==> src/rtl/cpu_pkg.sv <==
// cpu_pkg: shared CPU constants and types for the instruction fetch path.
//   XLEN / INSTR_W   : datapath and instruction widths
//   RESET_PC_DEFAULT : default fetch PC after reset
//   PC_STEP          : sequential fetch increment
//   fq_entry_t       : fetch queue entry {instr, npc}
//   fq_state_e       : fetch queue state (RUN / DRAIN)
//   align_pc()       : force a fetch address to word alignment
package cpu_pkg;

  localparam int XLEN    = 32;
  localparam int INSTR_W = 32;

  localparam logic [XLEN-1:0] RESET_PC_DEFAULT = 32'h0000_0000;
  localparam logic [XLEN-1:0] PC_STEP          = 32'd4;

  typedef struct packed {
    logic [INSTR_W-1:0] instr;
    logic [XLEN-1:0]    npc;
  } fq_entry_t;

  typedef enum logic {
    RUN   = 1'b0,
    DRAIN = 1'b1
  } fq_state_e;

  function automatic logic [XLEN-1:0] align_pc(input logic [XLEN-1:0] a);
    return {a[XLEN-1:2], 2'b00};
  endfunction

endpackage

==> src/rtl/fetch_queue_if.sv <==
// fetch_queue_if: handshake bundle around the fetch queue.
//   req_*      : fetch request channel toward instruction memory
//   resp_*     : in-order instruction return from memory
//   redirect*  : flush and refetch from a new PC
//   out_*      : valid/ready channel toward the IF/ID register
// Modports: master = fetch queue side, slave = memory / pipeline side.
interface fetch_queue_if;
  import cpu_pkg::*;

  logic               req_valid;
  logic [XLEN-1:0]    req_addr;
  logic               req_ready;
  logic               resp_valid;
  logic [INSTR_W-1:0] resp_instr;
  logic               redirect;
  logic [XLEN-1:0]    redirect_pc;
  logic               out_valid;
  logic               out_ready;
  logic [INSTR_W-1:0] out_instr;
  logic [XLEN-1:0]    out_npc;

  modport master (
    output req_valid, req_addr,
    input  req_ready,
    input  resp_valid, resp_instr,
    input  redirect, redirect_pc,
    output out_valid, out_instr, out_npc,
    input  out_ready
  );

  modport slave (
    input  req_valid, req_addr,
    output req_ready,
    output resp_valid, resp_instr,
    output redirect, redirect_pc,
    input  out_valid, out_instr, out_npc,
    output out_ready
  );

endinterface

==> src/rtl/fq_ring.sv <==
// fq_ring: power-of-two ring buffer with push, pop, clear and head peek.
//   clk, reset : clock, synchronous active-high reset
//   clear      : empty the ring (wins over push/pop)
//   push/push_data : write at tail
//   pop        : advance head
//   head_data  : entry at head (meaningful only when count != 0)
//   count      : number of stored entries, 0..DEPTH
module fq_ring #(
  parameter int  DEPTH = 4,
  parameter int  W     = 32,
  localparam int AW    = $clog2(DEPTH),
  localparam int CW    = AW + 1
) (
  input  logic          clk,
  input  logic          reset,
  input  logic          clear,
  input  logic          push,
  input  logic [W-1:0]  push_data,
  input  logic          pop,
  output logic [W-1:0]  head_data,
  output logic [CW-1:0] count
);

  logic [DEPTH-1:0][W-1:0] mem_q;
  logic [AW-1:0]           head_q, head_d;
  logic [AW-1:0]           tail_q, tail_d;
  logic [CW-1:0]           count_q, count_d;

  always_comb begin
    head_d  = head_q;
    tail_d  = tail_q;
    count_d = count_q;
    if (clear) begin
      head_d  = '0;
      tail_d  = '0;
      count_d = '0;
    end else begin
      // Pointers wrap for free because DEPTH is a power of two.
      if (push) tail_d = tail_q + AW'(1);
      if (pop)  head_d = head_q + AW'(1);
      case ({push, pop})
        2'b10:   count_d = count_q + CW'(1);
        2'b01:   count_d = count_q - CW'(1);
        default: ;
      endcase
    end
  end

  always_ff @(posedge clk) begin
    if (reset) begin
      head_q  <= '0;
      tail_q  <= '0;
      count_q <= '0;
    end else begin
      head_q  <= head_d;
      tail_q  <= tail_d;
      count_q <= count_d;
    end
  end

  // Storage carries no reset; count alone says which slots are live.
  always_ff @(posedge clk) begin
    if (push && !clear) mem_q[tail_q] <= push_data;
  end

  assign head_data = mem_q[head_q];
  assign count     = count_q;

endmodule

==> src/rtl/fetch_queue.sv <==
// fetch_queue: instruction prefetch queue between instruction memory and IF/ID.
// Owns the fetch PC, issues in-order requests under a credit limit of DEPTH
// (buffered + in flight), buffers returned words with their NPC, and flushes
// on redirect while discarding responses still in flight.
//   clk, reset : clock, synchronous active-high reset
//   bus        : fetch_queue_if.master (req_*, resp_*, redirect*, out_*)
// Build option: FETCHQ_BYPASS_EN -- a response arriving at an empty queue
// drives out_* in the same cycle (0-cycle latency). Undefined: every response
// goes through storage and out_* is purely registered (1-cycle latency).
module fetch_queue
  import cpu_pkg::*;
#(
  parameter int              DEPTH    = 4,
  parameter logic [XLEN-1:0] RESET_PC = RESET_PC_DEFAULT
) (
  input logic          clk,
  input logic          reset,
  fetch_queue_if.master bus
);

  localparam int CW    = $clog2(DEPTH) + 1;
  localparam int ENT_W = $bits(fq_entry_t);

  fq_state_e       state_q, state_d;
  logic [XLEN-1:0] pc_q, pc_d;
  logic [CW-1:0]   inflight_q, inflight_d;
  logic [CW-1:0]   drop_cnt_q, drop_cnt_d;
  fq_entry_t       last_q, last_d;

  logic [CW-1:0]   count, tag_count;
  logic [XLEN-1:0] tag_head;
  fq_entry_t       ent_head, resp_ent, out_ent;
  logic [CW:0]     occupancy;
  logic            out_vld, byp;
  logic            req_fire, resp_take, resp_drop, push, pop;

  // ---------------------------------------------------------------- request
  assign occupancy     = {1'b0, count} + {1'b0, inflight_q};
  assign bus.req_valid = !reset && !bus.redirect && (occupancy < (CW+1)'(DEPTH));
  assign bus.req_addr  = pc_q;
  assign req_fire      = bus.req_valid && bus.req_ready;

  // --------------------------------------------------------------- response
  // Responses return in order, so anything arriving while drop_cnt is
  // non-zero belongs to the pre-redirect stream.
  assign resp_take = bus.resp_valid && (state_q == RUN);
  assign resp_drop = bus.resp_valid && (state_q == DRAIN);
  assign resp_ent  = '{instr: bus.resp_instr, npc: tag_head + PC_STEP};

  // ----------------------------------------------------------------- output
  always_comb begin
    out_vld = (count != '0);
    out_ent = (count != '0) ? ent_head : last_q;
    byp     = 1'b0;
`ifdef FETCHQ_BYPASS_EN
    if (resp_take && count == '0) begin
      byp     = 1'b1;
      out_vld = 1'b1;
      out_ent = resp_ent;
    end
`endif
  end

  assign bus.out_valid = out_vld;
  assign bus.out_instr = out_ent.instr;
  assign bus.out_npc   = out_ent.npc;

  // Redirect voids any same-cycle handshake; a bypassed word that is
  // consumed immediately never touches storage.
  assign push = resp_take && !bus.redirect && !(byp && bus.out_ready);
  assign pop  = (count != '0) && bus.out_ready && !bus.redirect;

  fq_ring #(.DEPTH(DEPTH), .W(ENT_W)) u_entries (
    .clk       (clk),
    .reset     (reset),
    .clear     (bus.redirect),
    .push      (push),
    .push_data (resp_ent),
    .pop       (pop),
    .head_data (ent_head),
    .count     (count)
  );

  // Address of each live request, popped as its word is accepted.
  fq_ring #(.DEPTH(DEPTH), .W(XLEN)) u_tags (
    .clk       (clk),
    .reset     (reset),
    .clear     (bus.redirect),
    .push      (req_fire),
    .push_data (pc_q),
    .pop       (resp_take),
    .head_data (tag_head),
    .count     (tag_count)
  );

  // ------------------------------------------------------------- next state
  always_comb begin
    pc_d       = pc_q;
    inflight_d = inflight_q;
    drop_cnt_d = drop_cnt_q;
    last_d     = last_q;

    // Remember what was last shown so an empty queue holds its outputs.
    if (out_vld) last_d = out_ent;

    case ({req_fire, bus.resp_valid})
      2'b10:   inflight_d = inflight_q + CW'(1);
      2'b01:   inflight_d = inflight_q - CW'(1);
      default: ;
    endcase

    if (bus.redirect) begin
      pc_d       = align_pc(bus.redirect_pc);
      drop_cnt_d = inflight_q - CW'(bus.resp_valid);
    end else begin
      if (req_fire)  pc_d       = pc_q + PC_STEP;
      if (resp_drop) drop_cnt_d = drop_cnt_q - CW'(1);
    end

    state_d = (drop_cnt_d != '0) ? DRAIN : RUN;
  end

  always_ff @(posedge clk) begin
    if (reset) begin
      state_q    <= RUN;
      pc_q       <= RESET_PC;
      inflight_q <= '0;
      drop_cnt_q <= '0;
      last_q     <= '0;
    end else begin
      state_q    <= state_d;
      pc_q       <= pc_d;
      inflight_q <= inflight_d;
      drop_cnt_q <= drop_cnt_d;
      last_q     <= last_d;
    end
  end

  // ------------------------------------------------------------- assertions
  // The credit rule keeps the entry queue from overflowing; a response into
  // a full queue or with nothing outstanding means the memory misbehaved.
  a_resp_outstanding: assert property (@(posedge clk) disable iff (reset)
    bus.resp_valid |-> inflight_q != '0);
  a_no_push_full: assert property (@(posedge clk) disable iff (reset)
    resp_take |-> count != CW'(DEPTH));
  // Every non-discarded outstanding request owns exactly one tag.
  a_tag_track: assert property (@(posedge clk) disable iff (reset)
    tag_count == inflight_q - drop_cnt_q);

endmodule

==> src/flat_wrapper.sv <==
// flat-port wrapper written by rule: the top's interface ports become plain ports
module fetch_queue_flat import cpu_pkg::*;
#(
  parameter int              DEPTH    = 4,
  parameter logic [XLEN-1:0] RESET_PC = RESET_PC_DEFAULT
)
  (clk, reset, bus_req_valid, bus_req_addr, bus_req_ready, bus_resp_valid, bus_resp_instr, bus_redirect, bus_redirect_pc, bus_out_valid, bus_out_instr, bus_out_npc, bus_out_ready);
  fetch_queue_if bus_i ();
  input logic clk;
  input logic reset;
  output wire logic [$bits(bus_i.req_valid)-1:0] bus_req_valid;
  output wire logic [$bits(bus_i.req_addr)-1:0] bus_req_addr;
  input wire logic [$bits(bus_i.req_ready)-1:0] bus_req_ready;
  input wire logic [$bits(bus_i.resp_valid)-1:0] bus_resp_valid;
  input wire logic [$bits(bus_i.resp_instr)-1:0] bus_resp_instr;
  input wire logic [$bits(bus_i.redirect)-1:0] bus_redirect;
  input wire logic [$bits(bus_i.redirect_pc)-1:0] bus_redirect_pc;
  output wire logic [$bits(bus_i.out_valid)-1:0] bus_out_valid;
  output wire logic [$bits(bus_i.out_instr)-1:0] bus_out_instr;
  output wire logic [$bits(bus_i.out_npc)-1:0] bus_out_npc;
  input wire logic [$bits(bus_i.out_ready)-1:0] bus_out_ready;
  assign bus_req_valid = bus_i.req_valid;
  assign bus_req_addr = bus_i.req_addr;
  assign bus_i.req_ready = bus_req_ready;
  assign bus_i.resp_valid = bus_resp_valid;
  assign bus_i.resp_instr = bus_resp_instr;
  assign bus_i.redirect = bus_redirect;
  assign bus_i.redirect_pc = bus_redirect_pc;
  assign bus_out_valid = bus_i.out_valid;
  assign bus_out_instr = bus_i.out_instr;
  assign bus_out_npc = bus_i.out_npc;
  assign bus_i.out_ready = bus_out_ready;
  fetch_queue #(.DEPTH(DEPTH), .RESET_PC(RESET_PC)) u_core (.clk(clk), .reset(reset), .bus(bus_i));
endmodule
==> config.mk <==
export PLATFORM = ihp-sg13g2
export DESIGN_NAME = fetch_queue_flat
export DESIGN_NICKNAME = d
export VERILOG_FILES = /design/src/rtl/cpu_pkg.sv /design/src/rtl/fetch_queue_if.sv /design/src/rtl/fq_ring.sv /design/src/rtl/fetch_queue.sv /design/src/flat_wrapper.sv
export SDC_FILE = /design/constraint.sdc
export NUM_CORES = 1
export LEC_CHECK = 0
export BUFFER_PORTS_ARGS = -buffer_cell sg13g2_buf_2
export CAP_MARGIN = 30
export CORE_MARGIN = 20
export CORE_UTILIZATION = 45
export CTS_CLUSTER_DIAMETER = 60
export CTS_CLUSTER_SIZE = 4
export DETAILED_ROUTE_END_ITERATION = 8
export PLACE_DENSITY = 0.69
export SYNTH_ARGS = -nofsm -noshare
export SYNTH_HDL_FRONTEND = slang
export SYNTH_HIERARCHICAL = 1
export SYNTH_SLANG_ARGS = --single-unit
==> constraint.sdc <==
create_clock -name clk -period 2.3 [get_ports clk]
set_input_delay 0.23 -clock clk [delete_from_list [all_inputs] [get_ports clk]]
set_output_delay 0.23 -clock clk [all_outputs]
set_load 0.01 [all_outputs]
After elaboration in Yosys (flattened, before gate mapping) --
Index checks and enable logic that the tools add are counted.
Word-level totals: flip-flop bits (word level) 498, bits of input ports 70, output and inout bits 98, logic and storage cells 83
Cells by class: $add $sub $neg 13, order comparisons 7, equality and inequality tests 4, muxes and demuxes 18, bitwise gates (word level) 1, reduce and logical (&&, ||, !) cells 20
Operator list (count):
- bitwise mux 256 bit | 1
- 2-to-1 mux 64 bit | 3
- binary-select mux 64 bit (select 2 bit) | 1
- bitwise mux 128 bit | 1
- demux 64 bit (select 2 bit) | 1
- 2-to-1 mux 32 bit | 4
- adder 32 x 3 -> 32 bit, second input constant | 2
- binary-select mux 32 bit (select 2 bit) | 1
- demux 32 bit (select 2 bit) | 1
- logical AND 1 bit | 12
- less-than comparator 2 x 3 -> 1 bit, second input constant | 4
- case mux 3 bit (2 select lines) | 2
- subtractor 3 x 1 -> 3 bit, second input constant | 3
- adder 2 x 1 -> 2 bit, second input constant | 4
- adder 3 x 1 -> 3 bit, second input constant | 2
- 2-to-1 mux 3 bit | 2
- nonzero test 2 bit | 3
- nonzero test 3 bit | 2
- adder 3 x 3 -> 4 bit | 1
- == test 2 x 1 -> 1 bit, second input constant | 2
- == test 2 bit, second input constant | 2
- greater-or-equal comparator 2 x 1 -> 1 bit, second input constant | 2
- less-than comparator 4 x 3 -> 1 bit, second input constant | 1
- subtractor 3 x 1 -> 3 bit | 1
- 4 further kinds | 5

Longest topological paths before layout --
Gate-level depths: netlist of the first run.
depth after elaboration 6, gate-level depth with buffers 12, depth with buffers taken out 7

By module --
The synthesis of the first run kept the hierarchy.
Modules (own cells, without submodules):
- fq_ring (u_core.u_entries) | times used 1, cells each 664, area an instance 21988.7 µm², sequential area each 12884.1 µm²
- fq_ring (u_core.u_tags) | times used 1, cells each 353, area an instance 10971.6 µm², sequential area each 6613.5 µm²
- fetch_queue | times used 1, cells each 592, area an instance 10530.3 µm², sequential area each 4947.9 µm²

Worst setup path before layout of the first run --
No wires, ideal clock.
path type reg-to-reg, start reg u_core.u_tags.head_q[0], end reg u_core/u_entries/mem_q[159] (netlist name), setup time 0.123 ns, arrival 1.890 ns, data required time 2.177 ns, setup slack 0.286 ns, cell stages (with the launch flop) 13, path buffers 5, period minus slack after synthesis 2.014 ns, path through dfrbpq_1 buf_2 buf_2 mux4_1 and4_1 buf_8 and3_1 buf_4 and4_1 buf_8 nand4_1 xnor2_1 mux2_2
RTL lines:
- start, declared | RTL line fq_ring.sv:25 | logic [AW-1:0] head_q, head_d;
- start signal, assigned | RTL line fq_ring.sv:51 | head_q <= '0;
- start signal, assigned | RTL line fq_ring.sv:55 | head_q <= head_d;
- end signal, assigned by index | RTL line fq_ring.sv:63 | if (push && !clear) mem_q[tail_q] <= push_data;
- end, declared | RTL line fq_ring.sv:24 | logic [DEPTH-1:0][W-1:0] mem_q;

==> results of run 1 <==
## registers in the layout (all words and copies together), names as in the netlist
| name | flops |
|---|---|
| u_core/inflight_q | 3 |
| u_core/last_q | 64 |
| u_core/u_entries/tail_q | 2 |
| u_core/u_entries/mem_q | 256 |
| u_core/u_tags/head_q | 2 |
| u_core/bus.req_addr | 30 |
| u_core/state_q | 1 |
| u_core/u_tags/tail_q | 2 |
| u_core/u_entries/count | 3 |
| u_core/u_entries/head_q | 2 |
| u_core/u_tags/mem_q | 128 |
| u_core/drop_cnt_q | 3 |
## metal layers
metal   global-route usage  wire, microns  vias up
Metal2              0.1990          41850     6586
Metal3              0.1376          34550      116
Metal4                   0            655        0
Metal1                   -              -     7727
Metal5                   0              0        -
## where the power goes
group	switching, mW	internal (mW)
Clock	3.77	11.2
Combinational	0.817	1.14
Sequential	0.273	12.7
## path summary, 6_finish.rpt
check,start,end,slack [ns],depth (start not counted)
worst min register to register,u_core/u_entries/mem_q[201],u_core/u_entries/mem_q[201],0.31,1
worst max register to register,u_core/u_tags/head_q[0],u_core/u_entries/mem_q[23],0.22,9
worst min-delay path,bus_redirect_pc[8],u_core/bus.req_addr[8],0.05,3
worst max-delay path,u_core/u_tags/head_q[0],u_core/u_entries/mem_q[23],0.22,9
## layout make-up
| class | instances | area, sq um |
|---|---|---|
| Clock buffer | 177 | 8029 |
| Clock inverter | 5 | 32.66 |
| Fill cell | 4398 | 38410 |
| Inverter | 17 | 94.35 |
| Multi-Input combinational cell | 953 | 16390 |
| Sequential cell | 496 | 24300 |
| Tie cell | 506 | 3672 |
| Timing Repair Buffer | 397 | 3725 |
## worst min-delay path, stage by stage
cell and delay, ns:
buf_2 0.06, o21ai_1 0.08, a21oi_1 0.03
## what timing repair did
item / 4_1_cts / 5_1_grt
setup endpoints to repair: 0 / 0
hold buffers: 30 / 4
endpoints found under the hold margin: 66 / 16
setup buffers: 0 / 0
resized for setup: 0 / 0
## through the flow
stage	area, sq um	cells	power [mW]
global placement	47620	2335	14.95
floorplan	46810	2092	14.45
finish	56240	2551	29.90
global route	56240	2551	30.68
CTS	56170	2547	30.03
detailed placement	47620	2335	15.02
==> metrics, run 1 <==
gr ovfl total 0; slew at the pin closest to its max-slew limit 0.4987 ns; final core occ 0.5942; Num CTS Buffers 175; Max Buffers Root-to-Sink 4; Final GP Congestion 0.5085; Hold Path Class primary input to register; highest-delay cell along the critical path mux4_1; DRT antenna net count 0; Routed WL 77060 microns; first-pass GRT wire length 118300 microns; Crit Path Class register to register; # diodes 0; total global-route track usage 0.08267; critical path arrival 2.34 ns; DR DRC count 0; Lkg Pwr 2908 nW; Final HPWL DP 56920 microns; number of global-route vias before repair 16140; H-Tree Depth 5; mapped cell area 0.04317 sq mm; Setup Skew 0.01285 ns; PwrDens 531.6 mW/mm^2; height of the die 349.7 microns; Worst path top cell family by delay simple AND/OR/NAND/NOR gates; I/O Pins 168; maximum VDD drop 4.396 mV; pre-CTS setup slack 0.2047 ns; nature of the critical path endpoint register; minimum clock period after layout 2.076 ns; CTS Sinks 496; per-cell routed wire length 30.21 microns; Fin Setup TNS 0 ns; Initial Util 0.4561; first-pass detailed-route iteration total 4; mean post-synth cell area 27.15 sq um; initial antenna violation count 0; RSZ-0062 raised after global routing no; achievable clock frequency 481.7 MHz; largest net degree at the start of global routing 17; cell count after synthesis 1590; max cap viols 0; Hold Violations, Final 0; commonest non-fill, non-tap cells in the layout 496 x dfrbpq_1, 496 x tiehi, 325 x mux2_1, 198 x buf_2, 177 x buf_16; clk slew on worst S/H paths 0.02 ns; WP data required 2.57 ns; max-fanout violation count 1; Slew Viols, Final 0; Chip Width 349.7 microns; CTS root buf buf_16; WP buf/inv 2; share of layout cells above drive strength 1 0.2121; n_taps 0; max_slew headroom 0.8011; TritonCTS clock tree done; worst-skew pair later-pin latency 0.39 ns; nature of the critical path startpoint register; IO buf count 163; CP max stage delay 0.24 ns; Syn. warnings 6; Iter 0 DRT Violations 509; Cell Rows 81; period utilization 0.9027; run status finished with violations; die area 0.1223 sq mm; crit-path max FO 8; setup violators final 0; Vias per Instance 5.656; fin nets 2616; via count 14430; P&R area growth vs syn 30.28%; Hold Slack 0.04844 ns; setup ws final 0.2239 ns; CP Cell Sequence buf_4 > buf_2 > mux4_1 > and4_1 > and3_1 > and3_1 > and4_1 > xor2_1 > mux2_2; failing checks max-fanout violations; core area 0.09465 sq mm
No activity file was read; power rests on OpenSTA's default activity.
==> run 2: changes to the inputs <==
CORE_MARGIN = default   (was 20)
==> metrics, run 2 (synthesis gave the netlist of run 1 again) <==
I/O Pins 168 (unchanged); max_slew headroom 0.8366 (was 0.8011); Final HPWL DP 57080 microns (was 56920 microns); final instance area 0.05627 sq mm (was 0.05624 sq mm); period utilization 0.9070 (was 0.9027); commonest non-fill, non-tap cells in the layout 496 x dfrbpq_1, 496 x tiehi, 325 x mux2_1, 196 x buf_2, 177 x buf_16 (was 496 x dfrbpq_1, 496 x tiehi, 325 x mux2_1, 198 x buf_2, 177 x buf_16); maximum VDD drop 8.034 mV (was 4.396 mV); Lkg Pwr 2892 nW (was 2908 nW); height of the die 344.7 microns (was 349.7 microns); total global-route track usage 0.08553 (was 0.08267); CTS Sinks 496 (unchanged); Vias per Instance 5.647 (was 5.656); initial antenna violation count 0 (unchanged); IO buf count 163 (unchanged); share of layout cells above drive strength 1 0.2114 (was 0.2121); Slew Viols, Final 0 (unchanged); largest net degree at the start of global routing 17 (unchanged); max reg flops 256 (unchanged); Cell Rows 81 (unchanged); slew at the pin closest to its max-slew limit 0.4096 ns (was 0.4987 ns); first-pass detailed-route iteration total 5 (was 4); die area 0.1188 sq mm (was 0.1223 sq mm); nature of the critical path startpoint register (unchanged); Hold Path Class primary input to register (unchanged); setup violators final 0 (unchanged); run status finished with violations (unchanged); Metal3 WL 34980 microns (was 34550 microns); P_sw 4.861 mW (was 4.857 mW); clock network power share 0.499 (about the same); critical path arrival 2.35 ns (was 2.34 ns); achievable clock frequency 479.4 MHz (was 481.7 MHz); Fin Setup TNS 0 ns (unchanged); Hold Slack 0.05744 ns (was 0.04844 ns); via count 14400 (was 14430); pre-CTS setup slack 0.1292 ns (was 0.2047 ns); Final GP Congestion 0.4969 (was 0.5085); sequential share of power 0.435 (about the same); clk slew on worst S/H paths 0.02 ns (about the same); nature of the critical path endpoint register (unchanged); setup ws final 0.2138 ns (was 0.2239 ns); fin nets 2614 (was 2616); total power 29.91 mW (was 29.90 mW); Chip Width 344.7 microns (was 349.7 microns); largest registers u_core/u_entries/mem_q x256, u_core/u_tags/mem_q x128, u_core/last_q x64 (unchanged); Routed WL 77770 microns (was 77060 microns); failing checks max-fanout violations (unchanged); Setup Skew 0.02142 ns (was 0.01285 ns); placed insts 2325 (was 2335); Num CTS Buffers 175 (unchanged); gr ovfl total 0 (unchanged); Metal4 wire len 1202 microns (was 655 microns); placed cell areas 0.04752 sq mm (was 0.04762 sq mm); RSZ-0062 raised after global routing no (unchanged); first-pass GRT wire length 118400 microns (was 118300 microns); Crit Path Class register to register (unchanged); core area 0.09465 sq mm (unchanged); DR DRC count 0 (unchanged); CTS root buf buf_16 (unchanged); Top reg by flops u_core/u_entries/mem_q (unchanged); cell internal pwr 25.05 mW (was 25.04 mW); Post-CTS Setup Inserts 0 (unchanged); max cap viols 0 (unchanged); minimum clock period after layout 2.086 ns (was 2.076 ns); Hold Violations, Final 0 (unchanged); PwrDens 531.6 mW/mm^2 (about the same); WL Metal2 41590 microns (was 41850 microns); WP data required 2.56 ns (was 2.57 ns); n_taps 0 (unchanged); Max Buffers Root-to-Sink 4 (unchanged); Initial Util 0.4561 (unchanged); max-fanout violation count 1 (unchanged); DRT antenna net count 0 (unchanged); # diodes 0 (unchanged); Net Sw Frac 0.1625 (about the same); crit-path max FO 8 (unchanged); TritonCTS clock tree done (unchanged); P&R area growth vs syn 30.35% (was 30.28%); worst-skew pair later-pin latency 0.40 ns (was 0.39 ns); Comb pwr share 0.066 (was 0.065); number of global-route vias before repair 16110 (was 16140); final core occ 0.5945 (was 0.5942); Iter 0 DRT Violations 538 (was 509); Finished Layout Cells 2550 (was 2551); H-Tree Depth 5 (unchanged); per-cell routed wire length 30.50 microns (was 30.21 microns)
run 2: layout make-up:
| cell class | instances | area [sq um] |
|---|---|---|
| tie cells | 506 | 3672 |
| clock inverters | 6 | 36.29 |
| repair buffers | 395 | 3750 |
| inverters | 17 | 94.35 |
| multi-input cells | 953 | 16390 |
| flip-flops and latches | 496 | 24300 |
| fillers | 4474 | 38380 |
| clock buffers | 177 | 8029 |
run 2: critical path, cell delays in order, from the launching register on:
cell      delay, ns
dfrbpq_1       0.22
buf_8          0.12
mux4_1         0.27
and4_1         0.21
buf_1          0.16
nand4_1        0.27
nor2_1         0.15
nand2_1        0.09
xnor2_1        0.28
mux2_2         0.19
run 2: layer usage:
metal / part of all wire / track usage / vias to the layer above
Metal5: 0.000039 / 0 / -
Metal4: 0.015 / 0.001632 / 2
Metal3: 0.45 / 0.1436 / 179
Metal2: 0.53 / 0.2018 / 6497
Metal1: - / - / 7723
run 2: repair_timing:
action | 4_1_cts | 5_1_grt
endpoints found under the hold margin | 19 | 100
hold buffers | 16 | 26
gates resized for setup | 0 | 0
run 2: final timing paths:
path	startpoint	end	slack, ns	cells past startpoint
min reg2reg	u_core/u_entries/mem_q[195]	u_core/u_entries/mem_q[195]	0.31	1
min	bus_redirect_pc[7]	u_core/bus.req_addr[7]	0.06	3
max	u_core/u_tags/head_q[0]	u_core/u_entries/mem_q[15]	0.21	9
max reg2reg	u_core/u_tags/head_q[0]	u_core/u_entries/mem_q[15]	0.21	9
run 2: power by group through the flow:
stage                     combinational [mW]  sequential [mW]  clock, mW
after floorplan                         1.45             13.0          0
after global placement                  1.90             13.1          0
after detailed placement                1.93             13.1          0
after CTS                               1.97             13.0       15.0
after global routing                    2.16             13.1       15.5
final                                   1.98             13.0       14.9
==> run 3: changes to the inputs <==
==> constraint.sdc (replaced) <==
create_clock -name clk -period 2.3 [get_ports clk]
set_input_delay 0 -clock clk [delete_from_list [all_inputs] [get_ports clk]]
set_output_delay 0 -clock clk [all_outputs]
set_load 0.01 [all_outputs]
==> metrics, run 3 (synthesis gave the netlist of run 1 again) <==
clk slew on worst S/H paths 0.02 ns (about the same); crit-path max FO 8 (unchanged); gr ovfl total 0 (unchanged); via count 14630 (was 14400); run status finished with violations (unchanged); Hold Crit Start bus_req_ready (was bus_redirect_pc[7]); clock network power share 0.498 (was 0.499); Post-CTS Resized 0 (unchanged); highest-delay cell along the critical path dlygate4sd3_1 (was xnor2_1); nature of the critical path endpoint register (unchanged); share of layout cells above drive strength 1 0.2059 (was 0.2114); routing usage on Metal3 0.1440 (was 0.1436); CP startpoint u_core/inflight_q[1] (was u_core/u_tags/head_q[0]); P_sw 4.912 mW (was 4.861 mW); total global-route track usage 0.08696 (was 0.08553); Num CTS Buffers 175 (unchanged); IO buf count 163 (unchanged); CTS root buf buf_16 (unchanged); Fin Setup TNS 0 ns (unchanged); CTS Sinks 496 (unchanged); slew at the pin closest to its max-slew limit 0.4858 ns (was 0.4096 ns); Lkg Pwr 2879 nW (was 2892 nW); Slew Viols, Final 0 (unchanged); fin nets 2654 (was 2614); Hold Path Class primary input to register (unchanged); max reg flops 256 (unchanged); first-pass detailed-route iteration total 5 (unchanged); CP Cell Sequence a22oi_1 > o21ai_1 > buf_1 > nor3_1 > a221oi_1 > dlygate4sd3_1 > nor2_1 > dlygate4sd3_1 (was buf_8 > mux4_1 > and4_1 > buf_1 > nand4_1 > nor2_1 > nand2_1 > xnor2_1 > mux2_2); Metal2 Usage GRT 0.2093 (was 0.2018); largest net degree at the start of global routing 17 (unchanged); DR DRC count 0 (unchanged); Post-CTS Setup Inserts 0 (unchanged); gr busiest metal Metal2 (unchanged); maximum VDD drop 6.334 mV (was 8.034 mV); Hold Slack 0.08933 ns (was 0.05744 ns); Worst path top cell family by delay buffers and inverters (was simple AND/OR/NAND/NOR gates); height of the die 344.7 microns (unchanged); n_taps 0 (unchanged); minimum clock period after layout 2.054 ns (was 2.086 ns); max cap viols 0 (unchanged); die area 0.1188 sq mm (unchanged); RSZ-0062 raised after global routing no (unchanged); DRT antenna net count 0 (unchanged); Max Buffers Root-to-Sink 4 (unchanged); sequential share of power 0.434 (was 0.435); final instance area 0.05691 sq mm (was 0.05627 sq mm); R2R cell count 8 (was 9); Net Sw Frac 0.1637 (was 0.1625); Setup Skew 0.01918 ns (was 0.02142 ns); Final HPWL DP 56940 microns (was 57080 microns); H-Tree Depth 5 (unchanged); setup ws final 0.2464 ns (was 0.2138 ns); FF-to-FF Start u_core/inflight_q[1] (was u_core/u_tags/head_q[0]); pre-CTS setup slack 0.2393 ns (was 0.1292 ns); # diodes 0 (unchanged); largest registers u_core/u_entries/mem_q x256, u_core/u_tags/mem_q x128, u_core/last_q x64 (unchanged); Comb pwr share 0.067 (was 0.066); FILL cells 4380 (was 4474); WP buf/inv 3 (was 2); Routed WL 78440 microns (was 77770 microns); max_slew headroom 0.8063 (was 0.8366); crit-path most repeated cell dlygate4sd3_1; GR Layer Usage Metal4 0.0001064 (was 0.001632); Initial Util 0.4561 (unchanged); Top reg by flops u_core/u_entries/mem_q (unchanged); P&R area growth vs syn 31.84% (was 30.35%); Cell Rows 81 (unchanged); hold-critical path depth 4 (was 3); per-cell routed wire length 30.30 microns (was 30.50 microns); number of global-route vias before repair 16350 (was 16110); Hold Violations, Final 0 (unchanged); core area 0.09465 sq mm (unchanged); cell internal pwr 25.09 mW (was 25.05 mW); placed cell areas 0.04762 sq mm (was 0.04752 sq mm); WP data required 2.57 ns (was 2.56 ns); Crit Path Class register to register (unchanged); Iter 0 DRT Violations 646 (was 538); PwrDens 527.2 mW/mm^2 (was 531.6 mW/mm^2); achievable clock frequency 486.9 MHz (was 479.4 MHz); nature of the critical path startpoint register (unchanged); Final GP Congestion 0.4989 (was 0.4969); initial antenna violation count 0 (unchanged); failing checks max-fanout violations (unchanged); commonest non-fill, non-tap cells in the layout 496 x dfrbpq_1, 496 x tiehi, 325 x mux2_1, 185 x buf_2, 177 x buf_16 (was 496 x dfrbpq_1, 496 x tiehi, 325 x mux2_1, 196 x buf_2, 177 x buf_16); Chip Width 344.7 microns (unchanged); first-pass GRT wire length 120600 microns (was 118400 microns); I/O Pins 168 (unchanged); TritonCTS clock tree done (unchanged); Vias per Instance 5.652 (was 5.647); max-fanout violation count 1 (unchanged); critical path arrival 2.32 ns (was 2.35 ns); worst-skew pair later-pin latency 0.40 ns (about the same); Worst path depth 8 (was 9); period utilization 0.8929 (was 0.9070); setup violators final 0 (unchanged); CP max stage delay 0.40 ns (was 0.28 ns)
## run 3: layout make-up
| cell class | instances | area [sq um] | share of cell area |
|---|---|---|---|
| Sequential cell | 496 | 24300 | 0.4270 |
| Multi-Input combinational cell | 953 | 16390 | 0.2880 |
| Clock buffer | 177 | 8029 | 0.1411 |
| Timing Repair Buffer | 435 | 4394 | 0.07722 |
| Tie cell | 506 | 3672 | 0.06453 |
| Inverter | 17 | 94.35 | 0.001658 |
| Clock inverter | 5 | 32.66 | 0.0005739 |
## run 3: power groups by stage
stage | Combinational [mW] | Clock, mW | Sequential [mW]
global placement | 1.90 | 0 | 13.1
detailed placement | 1.94 | 0 | 13.1
CTS | 2.04 | 15.1 | 13.0
finish | 2.02 | 15.0 | 13.0
floorplan | 1.45 | 0 | 13.0
global route | 2.22 | 15.5 | 13.1
## run 3: routing by layer
layer   routed length [microns]  part of all wire  vias up
Metal5                        0                 0        -
Metal4                      953             0.012        0
Metal3                    35020              0.45      164
Metal2                    42470              0.54     6659
Metal1                        -                 -     7811
## run 3: path summary, 6_finish.rpt
kind / endpoint / slack [ns]
worst max-delay path: u_core/bus.req_addr[2] / 0.25
worst min-delay path: u_core/bus.req_addr[28] / 0.09
worst max register to register: u_core/bus.req_addr[2] / 0.25
worst min register to register: u_core/u_tags/mem_q[118] / 0.31
## run 3: tightest hold or removal path, stage by stage
cell     delay, ns
buf_2         0.07
and2_1        0.13
nand2_2       0.15
o21ai_1       0.09
## run 3: per-stage QoR
step,power [mW],util,instances
after floorplan,14.45,-,2092
after global placement,14.97,0.5032,2332
after detailed placement,15.04,0.5032,2332
after CTS,30.12,0.6013,2589
after global routing,30.76,0.6013,2589
final,30.00,0.6013,2589
## run 3: what timing repair did
item                                   4_1_cts  5_1_grt
hold buffers                                75        0
endpoints found under the hold margin      173        0
setup endpoints to repair                    0        0
